**src/rtl/snitch_icache_lookup_sched.sv**
```systemverilog
// Shared icache lookup scheduler.
// Arbitrates NR_PORTS fetch requesters onto a single lookup stage with
// round-robin priority and a grant lock that holds a stalled request stable.
// A credit counter limits the number of lookups in flight. Responses are
// steered back to their requester by the port index carried in the ID.
// Flushes block new issues, wait for in-flight lookups to drain, hand the
// flush to the lookup stage and then pulse an acknowledge.

// Protocol checks for the scheduler, kept apart from the datapath.
module snitch_icache_lookup_sched_chk #(
  parameter int unsigned MAX_OUTSTANDING = 2,
  parameter int unsigned CW              = 2
) (
  input logic          clk_i,
  input logic          rst_ni,
  input logic          inc_i,
  input logic          dec_i,
  input logic [CW-1:0] count_i,
  input logic          flush_ack_i
);

  // A response handshake with nothing outstanding means the lookup answered twice.
  a_no_underflow: assert property (@(posedge clk_i) disable iff (!rst_ni)
    !(dec_i && !inc_i && (count_i == {CW{1'b0}})));

  // Issue is gated by the credit check, so the counter can never pass its limit.
  a_no_overflow: assert property (@(posedge clk_i) disable iff (!rst_ni)
    !(inc_i && !dec_i && (count_i == CW'(MAX_OUTSTANDING))));

  // The flush acknowledge is a single-cycle pulse.
  a_ack_pulse: assert property (@(posedge clk_i) disable iff (!rst_ni)
    flush_ack_i |=> !flush_ack_i);

endmodule

module snitch_icache_lookup_sched #(
  parameter int unsigned NR_PORTS        = 4,
  parameter int unsigned FETCH_AW        = 32,
  parameter int unsigned ID_WIDTH        = 2,
  parameter int unsigned LINE_WIDTH      = 128,
  parameter int unsigned MAX_OUTSTANDING = 2,
  parameter int unsigned PW              = (NR_PORTS > 1) ? $clog2(NR_PORTS) : 1,
  parameter int unsigned LID             = ID_WIDTH + PW
) (
  input  logic                         clk_i,
  input  logic                         rst_ni,
  // Requester side
  input  logic [NR_PORTS*FETCH_AW-1:0] req_addr_i,
  input  logic [NR_PORTS*ID_WIDTH-1:0] req_id_i,
  input  logic [NR_PORTS-1:0]          req_valid_i,
  output logic [NR_PORTS-1:0]          req_ready_o,
  output logic [LINE_WIDTH-1:0]        rsp_data_o,
  output logic [ID_WIDTH-1:0]          rsp_id_o,
  output logic                         rsp_hit_o,
  output logic                         rsp_error_o,
  output logic [NR_PORTS-1:0]          rsp_valid_o,
  input  logic [NR_PORTS-1:0]          rsp_ready_i,
  // Lookup request side
  output logic [FETCH_AW-1:0]          lkp_addr_o,
  output logic [LID-1:0]               lkp_id_o,
  output logic                         lkp_valid_o,
  input  logic                         lkp_ready_i,
  // Lookup response side
  input  logic [LID-1:0]               lkp_rsp_id_i,
  input  logic [LINE_WIDTH-1:0]        lkp_rsp_data_i,
  input  logic                         lkp_rsp_hit_i,
  input  logic                         lkp_rsp_err_i,
  input  logic                         lkp_rsp_valid_i,
  output logic                         lkp_rsp_ready_o,
  // Flush control
  input  logic                         flush_req_i,
  output logic                         flush_ack_o,
  output logic                         lkp_flush_valid_o,
  input  logic                         lkp_flush_ready_i
);

  localparam int unsigned CW = $clog2(MAX_OUTSTANDING + 1);

  typedef enum logic [1:0] {
    IDLE  = 2'd0,
    DRAIN = 2'd1,
    FLUSH = 2'd2,
    ACK   = 2'd3
  } state_e;

  state_e          state_q, state_d;
  logic [PW-1:0]   rr_q, rr_d;
  logic            lock_q, lock_d;
  logic [PW-1:0]   lock_port_q, lock_port_d;
  logic [CW-1:0]   count_q, count_d;

  logic            accept_new_s;
  logic            arb_valid_s;
  logic [PW-1:0]   arb_port_s;
  logic            gnt_valid_s;
  logic [PW-1:0]   gnt_port_s;
  logic            lkp_hs_s;
  logic            rsp_hs_s;
  logic [PW-1:0]   rsp_port_s;
  logic            rsp_port_ok_s;
  logic            rsp_sel_ready_s;

  // Port index (base + off) modulo NR_PORTS; both operands are already below NR_PORTS.
  function automatic logic [PW-1:0] wrap_add(input logic [PW-1:0] base, input int unsigned off);
    int unsigned sum;
    sum = 32'(base) + off;
    sum = (sum >= NR_PORTS) ? (sum - NR_PORTS) : sum;
    return PW'(sum);
  endfunction

  // Round-robin search: first valid requester at or after the rr pointer.
  always_comb begin
    arb_valid_s = 1'b0;
    arb_port_s  = {PW{1'b0}};
    for (int i = 0; i < int'(NR_PORTS); i++) begin
      if (!arb_valid_s && req_valid_i[wrap_add(rr_q, i)]) begin
        arb_valid_s = 1'b1;
        arb_port_s  = wrap_add(rr_q, i);
      end else begin
        arb_valid_s = arb_valid_s;
      end
    end
  end

  // A locked grant keeps presenting its request even once a drain has begun;
  // otherwise a fresh grant needs a free credit and an idle flush sequencer.
  always_comb begin
    if (lock_q) begin
      gnt_port_s  = lock_port_q;
      gnt_valid_s = req_valid_i[lock_port_q];
    end else begin
      gnt_port_s  = arb_port_s;
      gnt_valid_s = arb_valid_s && accept_new_s
                    && (count_q < CW'(MAX_OUTSTANDING));
    end
  end

  // Mux the granted requester onto the lookup request port.
  always_comb begin
    lkp_addr_o  = {FETCH_AW{1'b0}};
    lkp_id_o    = {LID{1'b0}};
    req_ready_o = {NR_PORTS{1'b0}};
    for (int i = 0; i < int'(NR_PORTS); i++) begin
      if (gnt_port_s == PW'(i)) begin
        lkp_addr_o     = req_addr_i[i*FETCH_AW +: FETCH_AW];
        lkp_id_o       = {gnt_port_s, req_id_i[i*ID_WIDTH +: ID_WIDTH]};
        req_ready_o[i] = gnt_valid_s && lkp_ready_i;
      end else begin
        req_ready_o[i] = 1'b0;
      end
    end
    lkp_valid_o = gnt_valid_s;
  end

  assign lkp_hs_s = gnt_valid_s && lkp_ready_i;

  // Steer the lookup response to the requester named by the upper ID bits;
  // an index with no matching port is swallowed so the lookup never stalls.
  always_comb begin
    rsp_port_s      = lkp_rsp_id_i[LID-1:ID_WIDTH];
    rsp_valid_o     = {NR_PORTS{1'b0}};
    rsp_port_ok_s   = 1'b0;
    rsp_sel_ready_s = 1'b0;
    for (int i = 0; i < int'(NR_PORTS); i++) begin
      rsp_valid_o[i]  = lkp_rsp_valid_i && (rsp_port_s == PW'(i));
      rsp_port_ok_s   = rsp_port_ok_s | (rsp_port_s == PW'(i));
      rsp_sel_ready_s = rsp_sel_ready_s | ((rsp_port_s == PW'(i)) && rsp_ready_i[i]);
    end
    lkp_rsp_ready_o = rsp_port_ok_s ? rsp_sel_ready_s : 1'b1;
  end

  assign rsp_data_o  = lkp_rsp_data_i;
  assign rsp_id_o    = lkp_rsp_id_i[ID_WIDTH-1:0];
  assign rsp_hit_o   = lkp_rsp_hit_i;
  assign rsp_error_o = lkp_rsp_err_i;
  assign rsp_hs_s    = lkp_rsp_valid_i && lkp_rsp_ready_o;

  // Credit counter: +1 per issued lookup, -1 per answered lookup, saturating at both ends.
  always_comb begin
    case ({lkp_hs_s, rsp_hs_s})
      2'b10:   count_d = (count_q < CW'(MAX_OUTSTANDING)) ? (count_q + CW'(1)) : count_q;
      2'b01:   count_d = (count_q != {CW{1'b0}}) ? (count_q - CW'(1)) : count_q;
      default: count_d = count_q;
    endcase
  end

  // Grant lock and rr pointer: lock on a stalled request, advance past the winner on handshake.
  always_comb begin
    if (lkp_hs_s) begin
      lock_d      = 1'b0;
      lock_port_d = lock_port_q;
      rr_d        = wrap_add(gnt_port_s, 1);
    end else if (gnt_valid_s) begin
      lock_d      = 1'b1;
      lock_port_d = gnt_port_s;
      rr_d        = rr_q;
    end else begin
      lock_d      = lock_q;
      lock_port_d = lock_port_q;
      rr_d        = rr_q;
    end
  end

  // Flush sequencer next state; the drain exit looks at next-cycle credit and
  // lock so the flush is offered the cycle right after the last response.
  always_comb begin
    case (state_q)
      IDLE:    state_d = flush_req_i ? DRAIN : IDLE;
      DRAIN:   state_d = ((count_d == {CW{1'b0}}) && !lock_d) ? FLUSH : DRAIN;
      FLUSH:   state_d = lkp_flush_ready_i ? ACK : FLUSH;
      ACK:     state_d = IDLE;
      default: state_d = IDLE;
    endcase
  end

  // Flush sequencer outputs, decoded from the current state only.
  always_comb begin
    case (state_q)
      IDLE: begin
        accept_new_s      = 1'b1;
        lkp_flush_valid_o = 1'b0;
        flush_ack_o       = 1'b0;
      end
      FLUSH: begin
        accept_new_s      = 1'b0;
        lkp_flush_valid_o = 1'b1;
        flush_ack_o       = 1'b0;
      end
      ACK: begin
        accept_new_s      = 1'b0;
        lkp_flush_valid_o = 1'b0;
        flush_ack_o       = 1'b1;
      end
      default: begin
        accept_new_s      = 1'b0;
        lkp_flush_valid_o = 1'b0;
        flush_ack_o       = 1'b0;
      end
    endcase
  end

  // State registers; a reset abandons any flush and forgets in-flight lookups.
  always_ff @(posedge clk_i or negedge rst_ni) begin
    if (!rst_ni) begin
      state_q     <= IDLE;
      rr_q        <= {PW{1'b0}};
      lock_q      <= 1'b0;
      lock_port_q <= {PW{1'b0}};
      count_q     <= {CW{1'b0}};
    end else begin
      state_q     <= state_d;
      rr_q        <= rr_d;
      lock_q      <= lock_d;
      lock_port_q <= lock_port_d;
      count_q     <= count_d;
    end
  end

  snitch_icache_lookup_sched_chk #(
    .MAX_OUTSTANDING (MAX_OUTSTANDING),
    .CW              (CW)
  ) i_chk (
    .clk_i       (clk_i),
    .rst_ni      (rst_ni),
    .inc_i       (lkp_hs_s),
    .dec_i       (rsp_hs_s),
    .count_i     (count_q),
    .flush_ack_i (flush_ack_o)
  );

endmodule
```
**config.mk**
```make
export PLATFORM = ihp-sg13g2
export DESIGN_NAME = snitch_icache_lookup_sched
export DESIGN_NICKNAME = d
export VERILOG_FILES = /design/src/rtl/snitch_icache_lookup_sched.sv
export SDC_FILE = /design/constraint.sdc
export NUM_CORES = 1
export LEC_CHECK = 0
export ABC_AREA = 1
export BUFFER_PORTS_ARGS = -buffer_cell sg13g2_buf_4
export CAP_MARGIN = 40
export CORE_MARGIN = 24
export CORE_UTILIZATION = 35
export CTS_CLUSTER_DIAMETER = 100
export CTS_CLUSTER_SIZE = 8
export DETAILED_ROUTE_END_ITERATION = 10
export GPL_TIMING_DRIVEN = 0
export PLACE_DENSITY = 0.84
export SLEW_MARGIN = 40
export SYNTH_ARGS = -nofsm -noshare
export SYNTH_HDL_FRONTEND = slang
export SYNTH_SLANG_ARGS = --single-unit
```
**constraint.sdc**
```tcl
create_clock -name clk_i -period 2.2 [get_ports clk_i]
set_input_delay 0.11 -clock clk_i [delete_from_list [all_inputs] [get_ports clk_i]]
set_output_delay 0.11 -clock clk_i [all_outputs]
set_load 0.1 [all_outputs]
```
### After elaboration in Yosys (flattened, before gate mapping)

Index checks and enable logic that the tools add are counted.

* bits in registers: 9
* input port bits: 284
* output and inout bits: 180
* word-level logic and storage cells: 121

* $add $sub $neg: 11
* order comparisons: 11
* equal/unequal tests: 11
* muxes and demuxes: 50
* bitwise operators: 7
* reduce and logical (&&, ||, !) cells: 26

Operators with widths (number)
* $mux 32: 4
* $mux 2: 13
* $mux 1: 22
* $logic_and 1x1->1: 16
* $mux 4: 4
* $lt 2x3->1 const B: 5
* $eq 2x2->1 const B: 7
* $ge 3x3->1 const B: 4
* $sub 2x1->2 const B: 6
* $bmux 1 s2: 5
* $eq 2x1->1 const B: 4
* $logic_not 2->1: 4
* $pmux 2 s4: 1
* $add 2x1->3 const B: 2
* $add 2x2->3 const B: 2
* $or 1x1->1: 6
* $logic_not 1->1: 4
* $pmux 2 s2: 1
* $ge 2x3->1 const B: 1
* $add 2x1->2 const B: 1
* $lt 2x2->1 const B: 1
* $reduce_and 2->1: 1
* $reduce_bool 2->1: 1
* $not 1->1: 1

### Depth between registers and ports, before layout

Gate-level depths: netlist of the first run.

* word-level depth: 24
* gate-level depth with buffers: 18
* depth with buffers taken out: 15

### Least setup slack after synthesis of the first run

Ideal clock, no wire load.

* path type: register -> output
* start: register rr_q[0]
* end: output port lkp_addr_o[23]
* arrival time: 1.756 ns
* data required time: 2.090 ns
* slack: 0.334 ns
* stages on the path, launching flop included: 12
* path buffers: 3
* cells stage by stage: dfrbpq_1 buf_16 xnor2_1 nor2_2 nor2_2 nand4_1 a21oi_2 buf_8 buf_2 nor3_1 nor2_2 nand2_1

* longest elaborated chain between the ends: 20
* elaborated cells between the ends (all ways): 45
* those cells by class: 7 x add/sub; 4 x order compare; 3 x eq/ne; 24 x mux; 7 x reduce/logical

Ends and longest elaborated chain
* from (decl): line 87 `logic [PW-1:0] rr_q, rr_d;`
* from (signal assigned): line 246 `rr_q <= {PW{1'b0}};`
* from (signal assigned): line 252 `rr_q <= rr_d;`
* parallel branches: the longest is 13 deep, another holds $add 2x1->3
* $mux 2 (*): line 116 `if (!arb_valid_s && req_valid_i[wrap_add(rr_q, i)]) begin`
* $mux 2 (*): line 128 `if (lock_q) begin`
* $logic_not 2->1: line 144 `if (gnt_port_s == PW'(i)) begin`
* $mux 32 (3 in series): line 144
* $mux 32 (*): line 144
* to (decl): line 59 `output logic [FETCH_AW-1:0] lkp_addr_o,`

Every way passes the cells marked *. The select of a mux whose other input is x is not followed.

### Final worst setup path of the first run

* start: register rr_q[0]
* end: output port lkp_addr_o[20]

Same word-level chain as after synthesis.

==> qor.csv, run 1 <==
stage;metric;value;unit
placed_design;placed cell area;10600;um^2
drt;via count;4398;
job;Max Cap Violations;0;
sta;endpoints failing hold;0;
sta;skew final;0.00534;ns
clock_tree;Clock Path Buffers;2;
clock_tree;Clk Latency, worst-skew pair;0.17;ns
floorplan;core area;15300;um^2
synth;share of the synthesized area in the top cell type;17.1;%
sta;max-fanout violation count;0;
worst_setup_path;CP most frequent cell;nand2_2;
worst_setup_path;reg2reg setup slack;0.49;ns
synth;largest family of logic cells by synthesized area;simple AND/OR/NAND/NOR gates;
finish;Finished Core Util;73.3;%
power_and_ir_drop;Power Dens Cells;960;nW/um^2
power_and_ir_drop;VDD IR max;19.5;mV
worst_setup_path;worst path required time;2.09;ns
worst_setup_path;CP max stage delay;0.21;ns
synth;Post-Syn Instances;601;
finish;most common cell after layout, fill and taps aside;buf_4;
finish;commonest non-fill, non-tap cells in the layout;buf_4 (317), buf_1 (134), inv_1 (92), nor3_1 (71), nor2_1 (63);
min_path;Hold Crit Class;in2async;
global_routing;vias in the first global route;4704;
sta;Final period util;94.8;%
floorplan;row cnt;32;
finish;fin nets;1247;
sta;Final Critical Period;2.09;ns
finish;post-route insts no fill;962;
drt;Avg WL per Cell;32.0;um
finish;Register Area;443;um^2
finish;multi-input logic area;3210;um^2
sta;Max transition margin;90.9;%
drt;DRC;0;
clock_tree;number of H-tree levels;1;
worst_setup_path;Worst setup EP type;output pin;
synth;xor and xnor area share after synthesis;0.518;%
drt;post-route ant nets;0;
finish;design area;11200;um^2
synth;Yosys warning count;1;
sta;Setup TNS;0;ns
finish;ant diodes;0;
synth;syn avg cell area;9.33;um^2
worst_setup_path;CP bufs+invs;9;
clock_tree;Hold Buf Count CTS;0;
drt;Post-Route WL;30800;um
global_routing;total track usage;12.7;%
drt;DRT iter0 DRCs;292;
synth;post-synth cell types;27;
worst_setup_path;Startpoint Class;flip-flop;
worst_setup_path;critical setup path kind;reg2out;
floorplan;Initial Util;36.7;%
drt;first-pass detailed-route iteration total;4;
outcome;status;finished, final reports clean;
synth;syn nets;885;
sta;Worst Tran Pin Value;0.228;ns
placed_design;Placed Cells;956;
floorplan;Well Taps;0;
power_and_ir_drop;P_leak;379;nW
floorplan;Chip Width;175;um
clock_tree;number of buffers created by CTS;3;
synth;simple-gate area share of the yosys netlist;52.9;%
sta;Max Slew Vio Count;0;
power_and_ir_drop;Design Power;10.8;mW
synth;Seq/Total Area, Yosys;7.86;%
synth;post-synthesis sequential element count;9;
synth;mux cell area share after synthesis;0;%
global_routing;grt total ovfl;0;
clock_tree;CTS tree;done;
sta;Hold WS;0.120;ns
synth;largest area contributor in the netlist;buf_1;
clock_tree;# clock sinks;9;
worst_setup_path;delay-heaviest family, CP;buffers and inverters;
clock_tree;register clock-pin slew on the reported worst setup and hold paths;0.04;ns
placed_design;pre-CTS WS;-0.194;ns
global_routing;largest net degree at the start of global routing;9;
clock_tree;root buf cell;buf_4;
floorplan;IO Pins;464;
sta;# setup viols final;0;
worst_setup_path;critical path peak fanout;8;
drt;vias per cell;4.57;
sta;final setup margin;0.114;ns
synth;compound-gate portion of the synthesized area;2.20;%
sta;maximum clock frequency;0.479;GHz
worst_setup_path;CP max-delay cell;dfrbpq_2;
finish;fraction of layout cells with a size suffix above 1;50.7;%
global_routing;initial antenna violation count;0;
placed_design;DPL Wire Length;28400;um
finish;number of fill cells;798;
finish;area added between synthesis and finish;99.6;%
placed_design;port buffer count;331;
worst_setup_path;crit-path cells;buf_16 > buf_4 > xnor2_1 > nand2_2 > inv_1 > nor2_2 > nand2_2 > nand3_1 > nand3_1 > nand2_2 > buf_8 > buf_8 > nand2_2 > buf_8 > buf_16 > buf_4 > nor2b_2 > nor2_1 > nand2_2 > buf_8;
synth;ranking of synthesized cells by area;buf_1 (17%), nor3_1 (12%), nor2b_2 (11%);
floorplan;Die ar.;30500;um^2
placed_design;GP Congestion;0.714;
global_routing;first-pass GRT wire length;41200;um
floorplan;Die H;175;um
synth;Syn Std Cell Area;5610;um^2
worst_setup_path;CP Data Arrival Time;1.98;ns
## area by class of cell
type | count | share of cell area, %
Clock buffer | 3 | 0.389
Buffer | 157 | 13.7
Clock inverter | 1 | 0.0486
Multi-Input combinational cell | 342 | 28.7
Inverter | 93 | 4.59
Timing Repair Buffer | 357 | 48.6
Sequential cell | 9 | 3.95
## logic make-up after synthesis
group | after synthesis
XOR/XNOR | 2
flip-flops | 9
AND/OR/NAND/NOR | 328
buffers and inverters | 250
AO/OA/AOI/OAI | 12
## report_power, final
part | internal [mW] | total, mW | switching, mW
combinational | 3.81 | 10.3 | 6.47
sequential | 0.337 | 0.379 | 0.0421
clock | 0.0513 | 0.0900 | 0.0385
total | 4.20 | 10.8 | 6.55
## synth_stat cells
cell type    n
a21oi_1      4
a21oi_2      2
a22oi_1      2
buf_1      132
buf_16       7
buf_2        9
buf_4        4
buf_8        5
dfrbpq_1     9
inv_1       91
inv_2        1
inv_4        1
nand2_1     66
nand2_2      9
nand2b_1     1
nand2b_2     2
nand3_1     17
nand3b_1     1
nand4_1      2
nor2_1      70
nor2_2      19
nor2b_1     21
nor2b_2     47
nor3_1      73
o21ai_1      4
xnor2_1      1
xor2_1       1
## flip-flops by register name (all words and copies together) (netlist names)
name,cells
lock_q,1
count_q,2
rr_q,2
state_q,2
lock_port_q,2
## repair_timing
item                                    4_1_cts  5_1_grt
resized for setup                            37       61
pin swaps                                     2        3
endpoints found under the setup margin       38       36
hold endpoints to repair                      0        0
setup buffers                                 0        2
gates cloned                                  0        0
## per-layer routing
metal / part of all wire (%) / wire length, um / GRT usage (%)
Metal3: 43 / 13300 / 20.0
Metal4: 1.0 / 315 / 0
Metal2: 56 / 17100 / 32.3
Metal5: 0 / 0 / 0
## final timing paths
check,end,cells past startpoint,start
max,lkp_addr_o[20],20,rr_q[0]$_DFFE_PN0P_
min,rr_q[1]$_DFFE_PN0P_,1,rst_ni
max reg2reg,rr_q[1]$_DFFE_PN0P_,17,rr_q[0]$_DFFE_PN0P_
min reg2reg,count_q[1]$_DFF_PN0_,2,count_q[1]$_DFF_PN0_
max in group asynchronous,state_q[1]$_DFF_PN0_,2,rst_ni
min in group clk_i,state_q[0]$_DFF_PN0_,3,lkp_flush_ready_i
Power figures use the tool's default switching activity.
==> run 2: changes to the inputs <==
- clock period: 2.2 -> 2.3 ns (I/O delays scaled with it)
==> run 2 against run 1 <==
Against the previous run:
- non-clock buffer count did not move
- worst setup slack improved by 0.028 ns
- global-route usage barely moved
- sequential power fell by 4%
- cell count did not move
- clock skew barely moved
- design area fell by 1.9%
- critical path type unchanged
- largest cell class unchanged
==> qor.csv, run 2 (same netlist as run 1, synthesis figures left out) <==
stage;metric;value;unit;change
sta;Final Critical Period;2.16;ns;
global_routing;initial antenna violation count;0;;unchanged
worst_setup_path;worst path required time;2.18;ns;was 2.09 ns
floorplan;core area;15300;um^2;unchanged
clock_tree;root buf cell;buf_4;;unchanged
drt;vias per cell;4.58;;was 4.57
placed_design;port buffer count;331;;unchanged
global_routing;grt total ovfl;0;;unchanged
floorplan;row cnt;32;;unchanged
sta;maximum clock frequency;0.463;GHz;
floorplan;Initial Util;36.7;%;unchanged
power_and_ir_drop;Cell Int Power;3.61;mW;was 4.20 mW
finish;fraction of layout cells with a size suffix above 1;49.2;%;was 50.7%
sta;Max transition margin;90.4;%;was 90.9%
sta;Worst Tran Pin Value;0.240;ns;was 0.228 ns
finish;design area;11000;um^2;was 11,200 um^2
clock_tree;number of H-tree levels;1;;unchanged
job;Max Cap Violations;0;;unchanged
drt;Post-Route WL;30400;um;was 30,800 um
power_and_ir_drop;register share of total power;3.7;%;was 3.5%
placed_design;DPL Wire Length;28400;um;unchanged
sta;Final period util;93.8;%;
sta;Setup TNS;0;ns;unchanged
floorplan;Well Taps;0;;unchanged
floorplan;Die H;175;um;unchanged
drt;post-route ant nets;0;;unchanged
worst_setup_path;CP max-delay cell;dfrbpq_2;;unchanged
worst_setup_path;crit-path cells;buf_16 > buf_8 > inv_4 > nand2_1 > nand2_2 > nand2_2 > inv_1 > nor2_2 > nand4_1 > buf_2 > a21oi_2 > buf_8 > buf_4 > nand2_2 > buf_8 > buf_16 > buf_4 > nor2b_2 > nor2_1 > nand2_1 > buf_4;;was buf_16 > buf_4 > xnor2_1 > nand2_2 > inv_1 > nor2_2 > nand2_2 > nand3_1 > nand3_1 > nand2_2 > buf_8 > buf_8 > nand2_2 > buf_8 > buf_16 > buf_4 > nor2b_2 > nor2_1 > nand2_2 > buf_8
finish;area added between synthesis and finish;95.8;%;was 99.6%
drt;first-pass detailed-route iteration total;4;;unchanged
sta;Max Slew Vio Count;0;;unchanged
global_routing;vias in the first global route;4690;;was 4,704
finish;commonest non-fill, non-tap cells in the layout;buf_4 (329), buf_1 (136), inv_1 (92), nor3_1 (70), nor2_1 (68);;was buf_4 (317), buf_1 (134), inv_1 (92), nor3_1 (71), nor2_1 (63)
floorplan;IO Pins;464;;unchanged
worst_setup_path;CP bufs+invs;11;;was 9
drt;DRC;0;;unchanged
power_and_ir_drop;Design Power;9.76;mW;was 10.8 mW
drt;via count;4406;;was 4,398
sta;endpoints failing hold;0;;unchanged
sta;Hold WS;0.125;ns;was 0.120 ns
worst_setup_path;Worst setup EP type;output pin;;unchanged
drt;wl on Metal2;16800;um;was 17,100 um
floorplan;Chip Width;175;um;unchanged
power_and_ir_drop;switch share;63.0;%;was 60.9%
clock_tree;Clock Path Buffers;2;;unchanged
sta;skew final;0.00552;ns;was 0.00534 ns
power_and_ir_drop;P_leak;383;nW;was 379 nW
clock_tree;# clock sinks;9;;unchanged
finish;fin nets;1247;;unchanged
clock_tree;register clock-pin slew on the reported worst setup and hold paths;0.04;ns;about the same
outcome;status;finished, final reports clean;;unchanged
power_and_ir_drop;P_sw;6.15;mW;was 6.55 mW
clock_tree;Clk Latency, worst-skew pair;0.17;ns;about the same
drt;DRT iter0 DRCs;285;;was 292
finish;most common cell after layout, fill and taps aside;buf_4;;unchanged
drt;Avg WL per Cell;31.6;um;was 32.0 um
sta;# setup viols final;0;;unchanged
placed_design;GP Congestion;0.714;;unchanged
global_routing;first-pass GRT wire length;41100;um;was 41,200 um
sta;max-fanout violation count;0;;unchanged
global_routing;total track usage;12.7;%;about the same
worst_setup_path;Startpoint Class;flip-flop;;unchanged
power_and_ir_drop;Power Dens Cells;889;nW/um^2;was 960 nW/um^2
worst_setup_path;CP max stage delay;0.21;ns;about the same
worst_setup_path;delay-heaviest family, CP;buffers and inverters;;unchanged
finish;number of fill cells;825;;was 798
power_and_ir_drop;Logic pwr share;95.4;%;was 95.6%
clock_tree;CTS tree;done;;unchanged
drt;Metal3 wire len;13300;um;about the same
min_path;Hold Crit Class;in2async;;unchanged
worst_setup_path;critical setup path kind;reg2out;;unchanged
floorplan;Die ar.;30500;um^2;unchanged
finish;ant diodes;0;;unchanged
drt;Metal4 wire len;333;um;was 315 um
power_and_ir_drop;VDD IR max;17.3;mV;was 19.5 mV
power_and_ir_drop;Clock Power Share;0.9;%;was 0.8%
global_routing;largest net degree at the start of global routing;9;;unchanged
worst_setup_path;critical path peak fanout;8;;unchanged
worst_setup_path;CP Data Arrival Time;2.04;ns;was 1.98 ns
placed_design;placed cell area;10600;um^2;unchanged
clock_tree;number of buffers created by CTS;3;;unchanged
[run 2: cell count changes in the layout (fill, tap and decap cells not counted)]
cell and delta:
buf_8 -16, buf_4 +12, nand2_1 +9, nand2_2 -9, nor2_1 +5, nor2_2 -5, buf_1 +2, buf_2 +2
nor3_1 -1, nor3_2 +1
[run 2: power by group through the flow]
stage / registers [mW] / clock network, mW / logic [mW]
2_1_floorplan: 0.352 / 0 / 6.17
3_3_place_gp: 0.362 / 0 / 8.34
3_5_place_dp: 0.362 / 0 / 8.56
4_1_cts: 0.361 / 0.0872 / 8.81
5_1_grt: 0.368 / 0.0947 / 9.74
6_report: 0.362 / 0.0867 / 9.31
[run 2: layer usage]
layer,up-vias,share of wire [%],GRT usage (%)
Metal5,-,0,0
Metal4,0,1.1,0
Metal3,64,44,19.9
Metal2,1940,55,32.2
Metal1,2402,-,-
[run 2: area by class of cell]
cell class / count / area (um^2) / area share, %
Buffer: 157 / 1530 / 14.0
Clock buffer: 3 / 43.5 / 0.397
Clock inverter: 1 / 5.44 / 0.0496
Inverter: 93 / 513 / 4.68
Multi-Input combinational cell: 342 / 3170 / 28.9
Sequential cell: 9 / 443 / 4.03
Timing Repair Buffer: 357 / 5270 / 48.0
[run 2: per-stage QoR]
step	worst slack, ns	instances	utilization (%)
2_1_floorplan	0.429	601	-
3_3_place_gp	0.613	932	68.2
4_1_cts	0.00343	961	70.3
6_report	0.142	962	71.9
5_1_grt	-0.0105	962	71.9
3_5_place_dp	-0.0993	956	69.3
[run 2: timing repair]
item | CTS | global route
resized for setup | 22 | 42
setup endpoints to repair | 37 | 36
hold buffers | 0 | 0
gates cloned | 0 | 0
pin swaps | 0 | 1
setup buffers | 1 | 1
[run 2: final timing paths]
kind / from / end / slack, ns / cells past startpoint
min in group clk_i: lkp_flush_ready_i / state_q[0]$_DFF_PN0_ / 0.16 / 3
worst max-delay path: rr_q[0]$_DFFE_PN0P_ / lkp_addr_o[9] / 0.14 / 21
worst min register to register: count_q[1]$_DFF_PN0_ / count_q[1]$_DFF_PN0_ / 0.32 / 2
worst min-delay path: rst_ni / rr_q[1]$_DFFE_PN0P_ / 0.12 / 1
max in group asynchronous: rst_ni / state_q[1]$_DFF_PN0_ / 1.88 / 2
worst max register to register: rr_q[0]$_DFFE_PN0P_ / rr_q[1]$_DFFE_PN0P_ / 0.58 / 17
==> run 3: changes to the inputs <==
- CORE_ASPECT_RATIO: not set -> 1.4
- SLEW_MARGIN: 40 -> 20
==> run 3 against run 2 <==
Against the previous run:
- first-iteration DRC count is 12% higher
- register-to-register slack lost 0.11 ns
- largest cell class unchanged
- die area rose by 0.57%
- global-route usage grew 1.3 points
- via count is 5.0% higher
- core utilization is 0.17 points lower
- clock skew is 0.0047 ns lower
- critical path depth shrank 5
==> qor.csv, run 3 (same netlist as run 1, synthesis figures left out) <==
stage;metric;value;unit;change
outcome;status;finished, final reports clean;;unchanged
clock_tree;Post-CTS Repair Setup Buffers;0;;was 1
global_routing;first-pass GRT wire length;43500;um;was 41,100 um
power_and_ir_drop;Power Dens Cells;907;nW/um^2;was 889 nW/um^2
clock_tree;Clk Latency, worst-skew pair;0.12;ns;was 0.17 ns
sta;maximum clock frequency;0.463;GHz;about the same
floorplan;Initial Util;36.6;%;was 36.7%
global_routing;initial antenna violation count;0;;unchanged
global_routing;grt total ovfl;0;;unchanged
finish;number of fill cells;791;;was 825
worst_setup_path;CP Data Arrival Time;2.05;ns;was 2.04 ns
finish;Register Area;441;um^2;was 443 um^2
global_routing;vias in the first global route;4565;;was 4,690
finish;multi-input logic area;3140;um^2;was 3170 um^2
clock_tree;number of buffers created by CTS;3;;unchanged
placed_design;GP Congestion;0.801;;was 0.714
sta;Worst Tran Pin Value;0.230;ns;was 0.240 ns
worst_setup_path;CP max-delay cell;dfrbpq_1;;was dfrbpq_2
worst_setup_path;CP most frequent cell;buf_4;;
worst_setup_path;FF-to-FF path depth;15;;was 17
worst_setup_path;Startpoint Class;flip-flop;;unchanged
finish;fin nets;1245;;was 1,247
worst_setup_path;critical setup path kind;reg2out;;unchanged
finish;commonest non-fill, non-tap cells in the layout;buf_4 (317), buf_1 (135), inv_1 (92), nor3_1 (71), nor2_1 (70);;was buf_4 (329), buf_1 (136), inv_1 (92), nor3_1 (70), nor2_1 (68)
floorplan;row cnt;38;;was 32
floorplan;Well Taps;0;;unchanged
sta;Max transition margin;90.8;%;was 90.4%
drt;via count;4626;;was 4,406
clock_tree;register clock-pin slew on the reported worst setup and hold paths;0.02;ns;was 0.04 ns
drt;DRC;0;;unchanged
worst_setup_path;reg2reg setup slack;0.47;ns;was 0.58 ns
worst_setup_path;Worst R2R Start;rr_q[0]$_DFFE_PN0P_;;unchanged
finish;area added between synthesis and finish;95.8;%;unchanged
finish;fraction of layout cells with a size suffix above 1;48.2;%;was 49.2%
power_and_ir_drop;Clock Power Share;1.4;%;was 0.9%
power_and_ir_drop;P_leak;392;nW;was 383 nW
drt;Post-Route WL;33300;um;was 30,400 um
placed_design;placed cell area;10600;um^2;unchanged
power_and_ir_drop;Logic pwr share;94.9;%;was 95.4%
drt;Avg WL per Cell;34.6;um;was 31.6 um
worst_setup_path;critical path peak fanout;8;;unchanged
drt;post-route ant nets;0;;unchanged
drt;DRT iter0 DRCs;320;;was 285
clock_tree;Hold Buf Count CTS;0;;unchanged
placed_design;Placed Cells;956;;unchanged
power_and_ir_drop;Design Power;9.96;mW;was 9.76 mW
sta;Final Critical Period;2.16;ns;about the same
job;Max Cap Violations;0;;unchanged
clock_tree;CTS tree;done;;unchanged
clock_tree;Clock Path Buffers;2;;unchanged
power_and_ir_drop;switch share;62.5;%;was 63.0%
sta;Max Slew Vio Count;0;;unchanged
drt;vias per cell;4.82;;was 4.58
worst_setup_path;CP max stage delay;0.21;ns;about the same
power_and_ir_drop;P_sw;6.22;mW;was 6.15 mW
floorplan;Die ar.;30700;um^2;was 30,500 um^2
finish;most common cell after layout, fill and taps aside;buf_4;;unchanged
finish;post-route insts no fill;960;;was 962
worst_setup_path;worst flop-to-flop path endpoint;rr_q[1]$_DFFE_PN0P_;;unchanged
power_and_ir_drop;VDD IR max;15.4;mV;was 17.3 mV
clock_tree;# clock sinks;9;;unchanged
global_routing;total track usage;14.0;%;was 12.7%
placed_design;DPL Wire Length;31100;um;was 28,400 um
clock_tree;root buf cell;buf_8;;was buf_4
finish;ant diodes;0;;unchanged
finish;design area;11000;um^2;unchanged
sta;max-fanout violation count;0;;unchanged
floorplan;Die H;198;um;was 175 um
power_and_ir_drop;Cell Int Power;3.73;mW;was 3.61 mW
drt;first-pass detailed-route iteration total;5;;was 4
placed_design;port buffer count;331;;unchanged
sta;Setup TNS;0;ns;unchanged
clock_tree;number of H-tree levels;1;;unchanged
floorplan;core area;15300;um^2;about the same
floorplan;IO Pins;464;;unchanged
sta;Hold WS;0.164;ns;was 0.125 ns
sta;skew final;0.000840;ns;was 0.00552 ns
power_and_ir_drop;register share of total power;3.7;%;about the same
sta;endpoints failing hold;0;;unchanged
sta;Final period util;93.9;%;was 93.8%
sta;# setup viols final;0;;unchanged
global_routing;largest net degree at the start of global routing;9;;unchanged
min_path;Hold Crit Class;in2async;;unchanged
worst_setup_path;worst path required time;2.18;ns;about the same
worst_setup_path;crit-path cells;buf_16 > buf_4 > xnor2_1 > nor2_2 > nor2_2 > nand4_1 > nand2_1 > nand2b_2 > buf_8 > buf_2 > buf_4 > buf_2 > nor3_1 > nor2_1 > nand2_1 > buf_4;;was buf_16 > buf_8 > inv_4 > nand2_1 > nand2_2 > nand2_2 > inv_1 > nor2_2 > nand4_1 > buf_2 > a21oi_2 > buf_8 > buf_4 > nand2_2 > buf_8 > buf_16 > buf_4 > nor2b_2 > nor2_1 > nand2_1 > buf_4
worst_setup_path;Worst setup EP type;output pin;;unchanged
floorplan;Chip Width;155;um;was 175 um
-- run 3: changes by cell type in the layout (fill, tap and decap cells not counted) --
cell / before / now
nand2_2: 11 / 9
nor2b_2: 50 / 47
nor2_2: 21 / 19
dfrbpq_2: 1 / 0
nor3_1: 70 / 71
nor2b_1: 18 / 21
nor3_2: 3 / 2
buf_1: 136 / 135
buf_4: 329 / 317
dfrbpq_1: 8 / 9
buf_2: 20 / 23
buf_8: 25 / 33
nor2_1: 68 / 70
nand2_1: 64 / 66
-- run 3: layout make-up --
cell class	count	share of cell area, %
clock inverters	1	0.0496
flip-flops and latches	9	4.02
inverters	93	4.68
plain buffers	157	14.0
clock buffers	3	0.644
multi-input cells	342	28.6
repair buffers	355	48.1
-- run 3: layer usage --
metal   part of all wire [%]  GRT usage, %  routed length, um  up-vias
Metal5                     0             0                  0        -
Metal4                   5.7          1.83               1890        2
Metal3                    46          22.5              15300      150
Metal2                    48          33.1              16100     2075
Metal1                     -             -                  -     2399
-- run 3: what timing repair did --
item                       in CTS  in global routing
setup endpoints to repair      34                 34
pin swaps                       1                  1
gates resized for setup        12                 43
-- run 3: power by group through the flow --
| stage | combinational (mW) | sequential [mW] | clock [mW] |
|---|---|---|---|
| after floorplan | 6.17 | 0.352 | 0 |
| after global placement | 8.38 | 0.366 | 0 |
| after detailed placement | 8.64 | 0.366 | 0 |
| after global routing | 9.85 | 0.371 | 0.150 |
| after CTS | 8.69 | 0.365 | 0.142 |
| final | 9.45 | 0.364 | 0.141 |
-- run 3: stage by stage --
step	util (%)	worst slack, ns
floorplan	-	0.429
global placement	68.0	0.608
detailed placement	69.2	-0.0948
CTS	69.8	0.0206
global route	71.7	-0.00555
finish	71.7	0.139
-- run 3: worst max path at each step --
| stage | start | endpoint | slack [ns] | depth (start not counted) |
|---|---|---|---|---|
| 3_3_place_gp | rr_q[0]$_DFFE_PN0P_ | lkp_addr_o[15] | 0.61 | 14 |
| 5_1_grt | rr_q[0]$_DFFE_PN0P_ | lkp_addr_o[18] | -0.006 | 19 |
| 6_report | rr_q[0]$_DFFE_PN0P_ | lkp_addr_o[29] | 0.14 | 16 |
| 2_1_floorplan | rr_q[0]$_DFFE_PN0P_ | lkp_addr_o[23] | 0.43 | 11 |
| 4_1_cts | rr_q[0]$_DFFE_PN0P_ | lkp_addr_o[30] | 0.02 | 19 |
| 3_5_place_dp | rr_q[0]$_DFFE_PN0P_ | lkp_addr_o[26] | -0.09 | 19 |
-- run 3: worst max-delay path: cells and delay by family (launching register included) --
| kind | cells | cell delay (ns) |
|---|---|---|
| buffers and inverters | 7 | 0.80 |
| and+or+nand+nor | 8 | 0.75 |
| DFF | 1 | 0.21 |
| xor gates and xnor gates | 1 | 0.15 |
